==> src/rtl/vga_timing_gen.sv <==
// ---------------------------------------------------------------------------
// vga_timing_gen
//
// Raster timing generator for the pixel core. Produces wrapping horizontal
// and vertical scan counters (default 640x480@60, 800x525 total), the
// undelayed active-area flag, line/frame start strobes, and VGA sync plus
// display-enable outputs. The sync and display-enable outputs pass through
// a PIPE_DELAY-deep delay line so they line up with the core's registered
// pixel output.
//
// Optional feature macro: VGA_TIMING_FRAME_CNT_EN
//   defined   -> frame_count is an 8-bit frame counter (mod 256)
//   undefined -> frame_count is tied to zero
//
// Ports:
//   clk         in   system clock
//   rst_n       in   synchronous active-low reset
//   pix_en      in   pixel-clock enable; all state advances only when high
//   pixel_col   out  [9:0] column counter, 0..H_TOTAL-1 (raw, unsaturated)
//   pixel_row   out  [9:0] row counter, 0..V_TOTAL-1 (raw, unsaturated)
//   active      out  undelayed col<H_ACTIVE && row<V_ACTIVE
//   line_start  out  pix_en && col==0
//   frame_start out  pix_en && col==0 && row==0
//   hsync       out  horizontal sync, active-low, delayed PIPE_DELAY
//   vsync       out  vertical sync, active-low, delayed PIPE_DELAY
//   de          out  display enable (active delayed PIPE_DELAY)
//   frame_count out  [7:0] frame counter (see macro above)
//
// H_TOTAL and V_TOTAL must not exceed 1024 (10-bit counters); PIPE_DELAY
// is legal in the range 0..4.
// ---------------------------------------------------------------------------
module vga_timing_gen #(
    parameter int unsigned H_ACTIVE   = 640,
    parameter int unsigned H_FP       = 16,
    parameter int unsigned H_SYNC     = 96,
    parameter int unsigned H_BP       = 48,
    parameter int unsigned V_ACTIVE   = 480,
    parameter int unsigned V_FP       = 10,
    parameter int unsigned V_SYNC     = 2,
    parameter int unsigned V_BP       = 33,
    parameter int unsigned PIPE_DELAY = 1
) (
    input  logic       clk,
    input  logic       rst_n,
    input  logic       pix_en,
    output logic [9:0] pixel_col,
    output logic [9:0] pixel_row,
    output logic       active,
    output logic       line_start,
    output logic       frame_start,
    output logic       hsync,
    output logic       vsync,
    output logic       de,
    output logic [7:0] frame_count
);

    localparam int unsigned H_TOTAL = H_ACTIVE + H_FP + H_SYNC + H_BP;
    localparam int unsigned V_TOTAL = V_ACTIVE + V_FP + V_SYNC + V_BP;

    // 11-bit constants so a full 1024 boundary is still representable.
    localparam logic [10:0] H_LAST   = 11'(H_TOTAL - 1);
    localparam logic [10:0] V_LAST   = 11'(V_TOTAL - 1);
    localparam logic [10:0] H_VIS    = 11'(H_ACTIVE);
    localparam logic [10:0] V_VIS    = 11'(V_ACTIVE);
    localparam logic [10:0] HS_BEGIN = 11'(H_ACTIVE + H_FP);
    localparam logic [10:0] HS_END   = 11'(H_ACTIVE + H_FP + H_SYNC);
    localparam logic [10:0] VS_BEGIN = 11'(V_ACTIVE + V_FP);
    localparam logic [10:0] VS_END   = 11'(V_ACTIVE + V_FP + V_SYNC);

    logic [9:0]  col;
    logic [9:0]  row;
    logic [10:0] col_x;
    logic [10:0] row_x;
    logic        col_wrap;
    logic        row_wrap;
    logic        hs_raw;
    logic        vs_raw;
    logic        act_raw;

    assign col_x = {1'b0, col};
    assign row_x = {1'b0, row};

    always_comb begin
        col_wrap = (col_x == H_LAST);
        row_wrap = (row_x == V_LAST);
        act_raw  = (col_x < H_VIS) && (row_x < V_VIS);
        hs_raw   = !((col_x >= HS_BEGIN) && (col_x < HS_END));
        vs_raw   = !((row_x >= VS_BEGIN) && (row_x < VS_END));
    end

    // Scan counters.
    always_ff @(posedge clk) begin
        if (!rst_n) begin
            col <= '0;
            row <= '0;
        end else if (pix_en) begin
            if (col_wrap) begin
                col <= '0;
                row <= row_wrap ? '0 : row + 10'd1;
            end else begin
                col <= col + 10'd1;
            end
        end
    end

    assign pixel_col   = col;
    assign pixel_row   = row;
    assign active      = act_raw;
    assign line_start  = pix_en && (col == '0);
    assign frame_start = pix_en && (col == '0) && (row == '0);

    // Delay line of {hs, vs, de}; reset loads the idle pattern into every
    // stage so no partial sync pulse survives a mid-frame reset.
    generate
        if (PIPE_DELAY == 0) begin : g_no_delay
            assign hsync = hs_raw;
            assign vsync = vs_raw;
            assign de    = act_raw;
        end else begin : g_delay
            logic [2:0] stage [PIPE_DELAY];

            always_ff @(posedge clk) begin
                if (!rst_n) begin
                    for (int unsigned i = 0; i < PIPE_DELAY; i++) begin
                        stage[i] <= 3'b110;
                    end
                end else if (pix_en) begin
                    stage[0] <= {hs_raw, vs_raw, act_raw};
                    for (int unsigned i = 1; i < PIPE_DELAY; i++) begin
                        stage[i] <= stage[i-1];
                    end
                end
            end

            assign hsync = stage[PIPE_DELAY-1][2];
            assign vsync = stage[PIPE_DELAY-1][1];
            assign de    = stage[PIPE_DELAY-1][0];
        end
    endgenerate

`ifdef VGA_TIMING_FRAME_CNT_EN
    logic [7:0] frames;

    // Advances on the same edge that takes the counters from the last
    // pixel of the frame back to (0,0).
    always_ff @(posedge clk) begin
        if (!rst_n) begin
            frames <= '0;
        end else if (pix_en && col_wrap && row_wrap) begin
            frames <= frames + 8'd1;
        end
    end

    assign frame_count = frames;
`else
    assign frame_count = '0;
`endif

endmodule

==> config.mk <==
export PLATFORM = asap7
export DESIGN_NAME = vga_timing_gen
export DESIGN_NICKNAME = d
export VERILOG_FILES = /design/src/rtl/vga_timing_gen.sv
export SDC_FILE = /design/constraint.sdc
export NUM_CORES = 1
export LEC_CHECK = 0
export ABC_AREA = 1
export BUFFER_PORTS_ARGS = -buffer_cell BUFx2_ASAP7_75t_R
export CAP_MARGIN = 20
export CORE_ASPECT_RATIO = 1.25
export CORE_MARGIN = 1
export CORE_UTILIZATION = 35
export CORNER = WC
export DETAILED_ROUTE_END_ITERATION = 8
export PLACE_DENSITY = 0.67
export SETUP_SLACK_MARGIN = 10.0
export SKIP_LAST_GASP = 1
export SYNTH_ARGS = -nofsm -noshare
export SYNTH_HDL_FRONTEND = slang
export SYNTH_SLANG_ARGS = --single-unit
==> constraint.sdc <==
# times in ps, capacitances in fF
create_clock -name clk -period 480 [get_ports clk]
set_input_delay 48 -clock clk [delete_from_list [all_inputs] [get_ports clk]]
set_output_delay 48 -clock clk [all_outputs]
set_load 0.5 [all_outputs]
==> results of run 1 <==
-- cell families after synthesis --
| group | share of synthesized area (%) |
|---|---|
| AO/OA/AOI/OAI | 17.4 |
| flip-flops | 28.4 |
| other | 0.185 |
| AND/OR/NAND/NOR | 37.6 |
| buffers and inverters | 13.7 |
| XOR/XNOR | 2.72 |
-- power groups by stage --
stage	clock, uW	combinational [uW]	sequential [uW]
2_1_floorplan	0	6.48	47.3
3_3_place_gp	0	6.95	47.3
3_5_place_dp	0	6.94	47.3
4_1_cts	20.9	6.97	45.4
5_1_grt	22.0	7.39	45.5
6_report	20.3	6.89	45.4
-- through the flow --
stage               total power, uW  area, um2  hold WS, ps
floorplan                      53.8       23.9         74.8
global placement               54.3       26.5         79.5
detailed placement             54.3       26.5         78.8
CTS                            73.3       26.8         25.3
global route                   74.9       26.8         26.6
finish                         72.6       26.8         26.8
-- registers in the layout (all words and copies together) (netlist names) --
register       cells
pixel_row         10
pixel_col         10
g_delay.stage      3
-- layer usage --
layer | vias up | GRT usage (%) | part of all wire [%]
M7 | - | 0 | 0
M1 | 641 | - | -
M4 | 21 | 1.84 | 8.0
M6 | 0 | 0 | 0
M3 | 87 | 11.0 | 50
M2 | 805 | 11.2 | 38
M5 | 0 | 2.00 | 3.9
-- critical path: stages (launching register included) --
cell      delay, ps
DFFHQNx1        145
AND3x1           71
NAND3x1          19
INVx1            20
AND2x2           32
BUFx2            25
-- worst max-delay path by stage --
stage	end	slack (ps)	depth (start not counted)
floorplan	pixel_col[7]	146	6
global placement	pixel_col[9]	126	7
detailed placement	pixel_col[8]	119	6
CTS	frame_start	43	5
global route	frame_start	31	5
finish	frame_start	46	5
-- Yosys cell counts --
library cell and n:
OR3x1 2, NAND3x2 3, OAI21x1 10, TIELOx1 1, NOR2x1 13, AND5x1 1
AND4x1 1, AOI21x1 12, AO32x1 2, NAND2x2 2, DFFHQNx1 23, BUFx2 13
XOR2x2 4, NAND2x1 16, OA21x2 4, NOR2x2 6, AND3x1 10, INVx2 4
NOR3x1 4, AOI22x1 1, OR2x2 1, AO21x1 4, NOR3x2 1, BUFx3 3
INVx3 2, OA211x2 2, AND2x2 12, BUFx6f 2, NAND3x1 6, AOI211x1 1
INVx1 31
-- area by class of cell --
cell class	instances	share of cell area, %
Clock buffer	4	1.09
Inverter	37	6.49
Sequential cell	23	25.1
Multi-Input combinational cell	118	51.0
Tie cell	8	1.31
Timing Repair Buffer	29	7.90
Tap cell	66	7.19
==> impl_metrics.toml, run 1 <==
[placement]
place.gp.congestion = 0.504
hpwl_um = 362
dp_cells = 281
dp_slack_ps = 119
port_buffers = 28

[cts]
hold_buffers = 0
cts.clk_slew.worst_paths_ps = 63
cts_setup_buffers = 0
cts_buffers = 3
insertion_delay_ps = 72
htreeDepth = 1
ctsResizeCount = 0
clock_tree.root_cell = "BUFx2"
cts_tree = "done"
clock-sinks = 23
clockBufferDepth = 2

[detailed_routing]
ant_nets = 0
wl_m4_um = 35
drt_first_pass_iters = 2
vias_per_cell = 5.45
vias = 1554
dr_wl_m3_um = 216
wl_per_cell_um = 1.53
drt-initial-drc-count = 27
drt-m2-wl_um = 166
routed_wl_um = 435
drc = 0

[global_routing]
grt_pass1_vias = 1585
track_usage_pct = 5.36
grt_overflow_total = 0
grt_max_degree = 13
grt_pass1_wl_um = 713

[layout]
multi_input_area_um2 = 13.6
nets = 223
register_area_um2 = 6.71
finalNonFillerCells = 285
final_cell_mix = "BUFx2, INVx1, DFFHQNx1"
nFillCells = 361
drive_above_1_share_pct = 33.8
mostFrequentLayoutCell = "BUFx2"
diodes = 0
area.growth.synth_to_final_pct = 13.3
fin_util_pct = 41.2

[worst_setup_path]
rr_worst_depth = 7
r2r_slack_ps = 110
critPathCaptureType = "output port"
start_kind = "register"
crit_fanout = 6
timing.rr.start = "pixel_col[4]"
r2r_end = "pixel_col[9]"
startpoint = "pixel_col[4]"
crit_arrival_ps = 386
setup.worst_path.class = "register to output port"
crit_required_ps = 432

[synth]
synth.avg_cell_area_um2 = 0.120
ys_ff_latch = 23
synth_cell_types = 31
yosys.area.top_type = "DFFHQNx1"
synthTopCellsByArea = "DFFHQNx1, AOI21x1, NAND2x1"
postSynthCellCount = 197
yosys_warnings = 1
synth.top_cell.area_share_pct = 28.4
syn_area_um2 = 23.6
yosysSeqAreaShare_pct = 28.4

[timing]
fmax_ghz = 2.30
slew_violations = 0
rsz0062_at_grt = "false"
finalWorstSetupSlack_ps = 46.0
final.min_clock_period_ps = 434
skew_ps = 6.96
slew_headroom_pct = 57.2
worstMarginPinSlew_ps = 137
finalCritPeriodShare_pct = 90.4
finalSetupViolCount = 0
tns_ps = 0
final-hold-violation-count = 0

[floorplanning]
die_w_um = 9.35
core-area_um2 = 65.0
dieArea_um2 = 105
ioPinCount = 37
start_util_pct = 36.4
num_rows = 33
die_h_um = 11.2

[power_and_ir_drop]
p_leak_uw = 0.326
p_clk_share_pct = 28.0
seq_power_share_pct = 62.5
p_int_uw = 54.2
switching_share_pct = 25.0
switchingPower_uw = 18.1
ir_drop_v = 0.000838
power_density_mw_per_mm2 = 2710
comb_power_share_pct = 9.5

[worst_hold_path]
holdPathEnd = "pixel_row[8]"
hp-class = "input pin to register"
min_path_cells = 3
min_from = "rst_n"

[job]
max-cap-violations = 0

[outcome]
status = "finished, final reports clean"
(Power assumes the default switching activity.)
==> run 2, diff against run 1 <==
--- a/config.mk
+++ b/config.mk
@@ -6,14 +6,14 @@
 export NUM_CORES = 1
 export LEC_CHECK = 0
 export ABC_AREA = 1
-export BUFFER_PORTS_ARGS = -buffer_cell BUFx2_ASAP7_75t_R
 export CAP_MARGIN = 20
-export CORE_ASPECT_RATIO = 1.25
+export CORE_ASPECT_RATIO = 0.6
 export CORE_MARGIN = 1
 export CORE_UTILIZATION = 35
 export CORNER = WC
 export DETAILED_ROUTE_END_ITERATION = 8
-export PLACE_DENSITY = 0.67
+export DONT_BUFFER_PORTS = 1
+export PLACE_DENSITY = 0.62
 export SETUP_SLACK_MARGIN = 10.0
 export SKIP_LAST_GASP = 1
 export SYNTH_ARGS = -nofsm -noshare
==> run 2 against run 1 <==
Combinational power decreased by 17%. First-iteration DRC count decreased by 11%. Critical endpoint unchanged. Hold slack worse by 23 ps. Utilization shrank 4.0 points. Die area up 0.84%. Critical path depth shrank 1. Maximum frequency increased by 4.0%. Count of clock-buffer cells in the layout stayed put. Highest routed layer unchanged. Global-route usage increased by 0.13 points.
==> impl_metrics.toml, run 2 (synthesis results as in run 1) <==
[floorplanning]
die_h_um = 8.36
dieArea_um2 = 105
die_w_um = 12.6
start_util_pct = 36.1
core-area_um2 = 65.4
num_rows = 23
ioPinCount = 37

[layout]
final_cell_mix = "INVx1, DFFHQNx1, NAND2x1"
area.growth.synth_to_final_pct = 3.02
drive_above_1_share_pct = 24.5
finalNonFillerCells = 238
fin_util_pct = 37.2
fin_area_um2 = 24.3
mostFrequentLayoutCell = "INVx1"
diodes = 0
nets = 196

[power_and_ir_drop]
power_density_mw_per_mm2 = 3190
p_leak_uw = 0.277
ir_drop_v = 0.00153

[timing]
skew_ps = 7.28
tns_ps = 0
finalCritPeriodShare_pct = 86.9
finalWorstSetupSlack_ps = 62.9
finalSetupViolCount = 0
rsz0062_at_grt = "false"
worstMarginPinSlew_ps = 188
final.min_clock_period_ps = 417
final-hold-violation-count = 0
slew_violations = 0
slew_headroom_pct = 41.4
fmax_ghz = 2.40

[global_routing]
track_usage_pct = 5.49
grt_pass1_vias = 1359
grt_max_degree = 14
grt_pass1_wl_um = 716
grt_overflow_total = 0

[cts]
cts_setup_buffers = 0
cts_buffers = 3
clock-sinks = 23
insertion_delay_ps = 75
cts_tree = "done"
clock_tree.root_cell = "BUFx2"
clockBufferDepth = 2
htreeDepth = 1
cts.clk_slew.worst_paths_ps = 66

[outcome]
status = "finished, final reports clean"

[detailed_routing]
ant_nets = 0
vias = 1482
routed_wl_um = 460
vias_per_cell = 6.23
drc = 0
drt_first_pass_iters = 3
wl_per_cell_um = 1.93
drt-initial-drc-count = 24

[worst_setup_path]
crit_fanout = 6
crit_arrival_ps = 369
critPathCaptureType = "output port"
startpoint = "pixel_col[4]"
endpoint = "frame_start"
start_kind = "register"
setup.worst_path.class = "register to output port"
timing.rr.start = "pixel_col[4]"
r2r_slack_ps = 107
rr_worst_depth = 6
crit_required_ps = 432
r2r_end = "pixel_col[8]"

[worst_hold_path]
hp-class = "input pin to register"

[placement]
hpwl_um = 373
dp_slack_ps = 118
place.gp.congestion = 0.520
port_buffers = 0
dp_cells = 232
postPlaceCellArea_um2 = 23.8

[job]
max-cap-violations = 0
run 2: cell count changes in the layout (fill, tap and decap cells not counted):
cell / before / now
BUFx10: 0 / 1
BUFx2: 33 / 5
run 2: worst min path at each step:
stage | start | end | slack (ps) | cells past startpoint
final | pix_en | pixel_col[4] | 4 | 3
after global routing | pix_en | pixel_col[4] | 3 | 3
after floorplan | rst_n | g_delay.stage[0][2] | 75 | 3
after CTS | pix_en | pixel_col[4] | 2 | 3
after detailed placement | rst_n | pixel_row[8] | 52 | 2
after global placement | rst_n | pixel_row[8] | 52 | 2
run 2: worst max-delay path, cell delays in order, from the launching register on:
cell and delay (ps):
DFFHQNx1 146, AND3x1 75, NAND3x1 21, INVx1 19
AND2x2 31
run 2: area by class of cell:
| class | count | area (um2) |
|---|---|---|
| flip-flops and latches | 23 | 6.71 |
| repair buffers | 2 | 0.146 |
| tie cells | 8 | 0.350 |
| inverters | 37 | 1.74 |
| clock buffers | 4 | 0.423 |
| well taps | 46 | 1.34 |
| multi-input cells | 118 | 13.6 |
| fillers | 326 | 41.1 |
run 2: per-stage QoR:
| stage | total power [uW] | hold slack (ps) |
|---|---|---|
| floorplan | 53.8 | 74.8 |
| global route | 79.8 | 2.98 |
| detailed placement | 52.3 | 52.5 |
| CTS | 78.3 | 1.66 |
| global placement | 52.2 | 52.1 |
| finish | 77.7 | 3.56 |
run 2: timing repair:
action                                 4_1_cts  5_1_grt
resized for setup                            0        0
endpoints found under the hold margin       13        0
hold buffers                                 2        0
run 2: report_power, final:
part           internal, uW  switching (uW)  total, uW
clock network          11.9            14.5       26.5
registers              44.9           0.518       45.5
logic                  1.93            3.60       5.74
total                  58.8            18.6       77.7
run 2: layer usage:
metal | vias to the layer above | track usage (%) | wire length (um)
M4 | 21 | 3.71 | 64
M6 | 0 | 0 | 0
M5 | 0 | 0.946 | 15
M1 | 587 | - | -
M2 | 789 | 14.8 | 225
M3 | 85 | 7.63 | 154
M7 | - | 0 | 0
==> run 3, diff against run 2 <==
--- a/config.mk
+++ b/config.mk
@@ -11,6 +11,7 @@
 export CORE_MARGIN = 1
 export CORE_UTILIZATION = 35
 export CORNER = WC
+export CTS_BUF_LIST = BUFx16f_ASAP7_75t_R
 export DETAILED_ROUTE_END_ITERATION = 8
 export DONT_BUFFER_PORTS = 1
 export PLACE_DENSITY = 0.62
==> run 3 against run 2 <==
Utilization up 0.80 points. Combinational power shrank 11%. Global-route usage about the same. Count of clock-buffer cells in the layout is 1 lower. Sequential share of layout area fell by 0.58 points. Via count is 0.88% lower. Non-clock buffer count is 1 lower. Highest routed layer unchanged.
==> impl_metrics.toml, run 3 (synthesis results as in run 1) <==
[outcome]
status = "finished, final reports clean"

[power_and_ir_drop]
comb_power_share_pct = 5.0
seq_power_share_pct = 44.9
power_density_mw_per_mm2 = 4140
p_int_uw = 81.7
ir_drop_v = 0.00239
p_leak_uw = 0.291
p_clk_share_pct = 50.1
p_total_uw = 103
switchingPower_uw = 20.8
switching_share_pct = 20.2

[timing]
finalSetupViolCount = 0
fin_hold_ws_ps = 10.9
skew_ps = 2.47
slew_headroom_pct = 41.4
final-hold-violation-count = 0
final.min_clock_period_ps = 380
slew_violations = 0
tns_ps = 0
finalCritPeriodShare_pct = 79.1
fmax_ghz = 2.63
rsz0062_at_grt = "false"
worstMarginPinSlew_ps = 188

[cts]
cts_setup_buffers = 0
cts_tree = "done"
clock-sinks = 23
clock_tree.root_cell = "BUFx16f"
cts.clk_slew.worst_paths_ps = 16
clockBufferDepth = 2
insertion_delay_ps = 52
cts_buffers = 3
ctsResizeCount = 0
hold_buffers = 1
htreeDepth = 1

[detailed_routing]
drc = 0
drt-initial-drc-count = 21
routed_wl_um = 458
wl_per_cell_um = 1.93
drt_first_pass_iters = 4
vias_per_cell = 6.20
ant_nets = 0
vias = 1469

[worst_setup_path]
timing.rr.start = "pixel_col[4]"
crit_arrival_ps = 332
crit_fanout = 6
critPathCaptureType = "output port"
setup.worst_path.class = "register to output port"
start_kind = "register"
crit_required_ps = 432
startpoint = "pixel_col[4]"

[layout]
diodes = 0
area.growth.synth_to_final_pct = 5.25
fin_util_pct = 38.0
drive_above_1_share_pct = 24.1
final_cell_mix = "INVx1, DFFHQNx1, NAND2x1"
mostFrequentLayoutCell = "INVx1"
nets = 195
fin_area_um2 = 24.9

[floorplanning]
die_w_um = 12.6
ioPinCount = 37
start_util_pct = 36.1
die_h_um = 8.36
core-area_um2 = 65.4
dieArea_um2 = 105
num_rows = 23

[placement]
port_buffers = 0
place.gp.congestion = 0.520
postPlaceCellArea_um2 = 23.8
hpwl_um = 373

[worst_hold_path]
min_from = "pix_en"
hp-class = "input pin to register"

[global_routing]
grt_max_degree = 14
grt_pass1_wl_um = 715
track_usage_pct = 5.47
grt_overflow_total = 0
grt_pass1_vias = 1354

[job]
max-cap-violations = 0
## run 3: power by group through the flow
stage	Combinational, uW	Sequential, uW	Clock, uW
after floorplan	6.48	47.3	0
after global placement	4.87	47.3	0
after detailed placement	4.92	47.3	0
after CTS	5.14	46.2	52.3
after global routing	5.47	46.2	53.5
final	5.13	46.2	51.5
## run 3: metrics by stage
| step | setup WS (ps) | cells |
|---|---|---|
| floorplan | 146 | 204 |
| global route | 91.4 | 237 |
| CTS | 101 | 237 |
| detailed placement | 118 | 232 |
| global placement | 121 | 232 |
| finish | 100 | 237 |
## run 3: cell type report
class	count	area [um2]
clock buffer	3	0.962
tap	46	1.34
fill	320	40.5
inverter	37	1.74
timing repair buffer	1	0.0729
multi-input combinational	118	13.6
tie	8	0.350
sequential	23	6.71
clock inverter	1	0.0583
## run 3: path summary, 6_finish.rpt
path | endpoint | slack (ps) | depth (start not counted)
max | frame_start | 100 | 4
min | pixel_col[0] | 11 | 2
max reg2reg | pixel_col[9] | 117 | 7
min reg2reg | g_delay.stage[0][2] | 79 | 1
## run 3: per-layer routing
layer	wire, um	GRT usage, %	up-vias
M7	0	0	-
M6	0	0	0
M5	15	0.946	0
M4	63	3.71	24
M3	156	7.54	88
M2	222	14.8	771
M1	-	-	586
## run 3: worst max-delay path: stages (launching register included)
cell and delay (ps):
DFFHQNx1 131, AND3x1 75, NAND3x1 21, INVx1 19, AND2x2 31
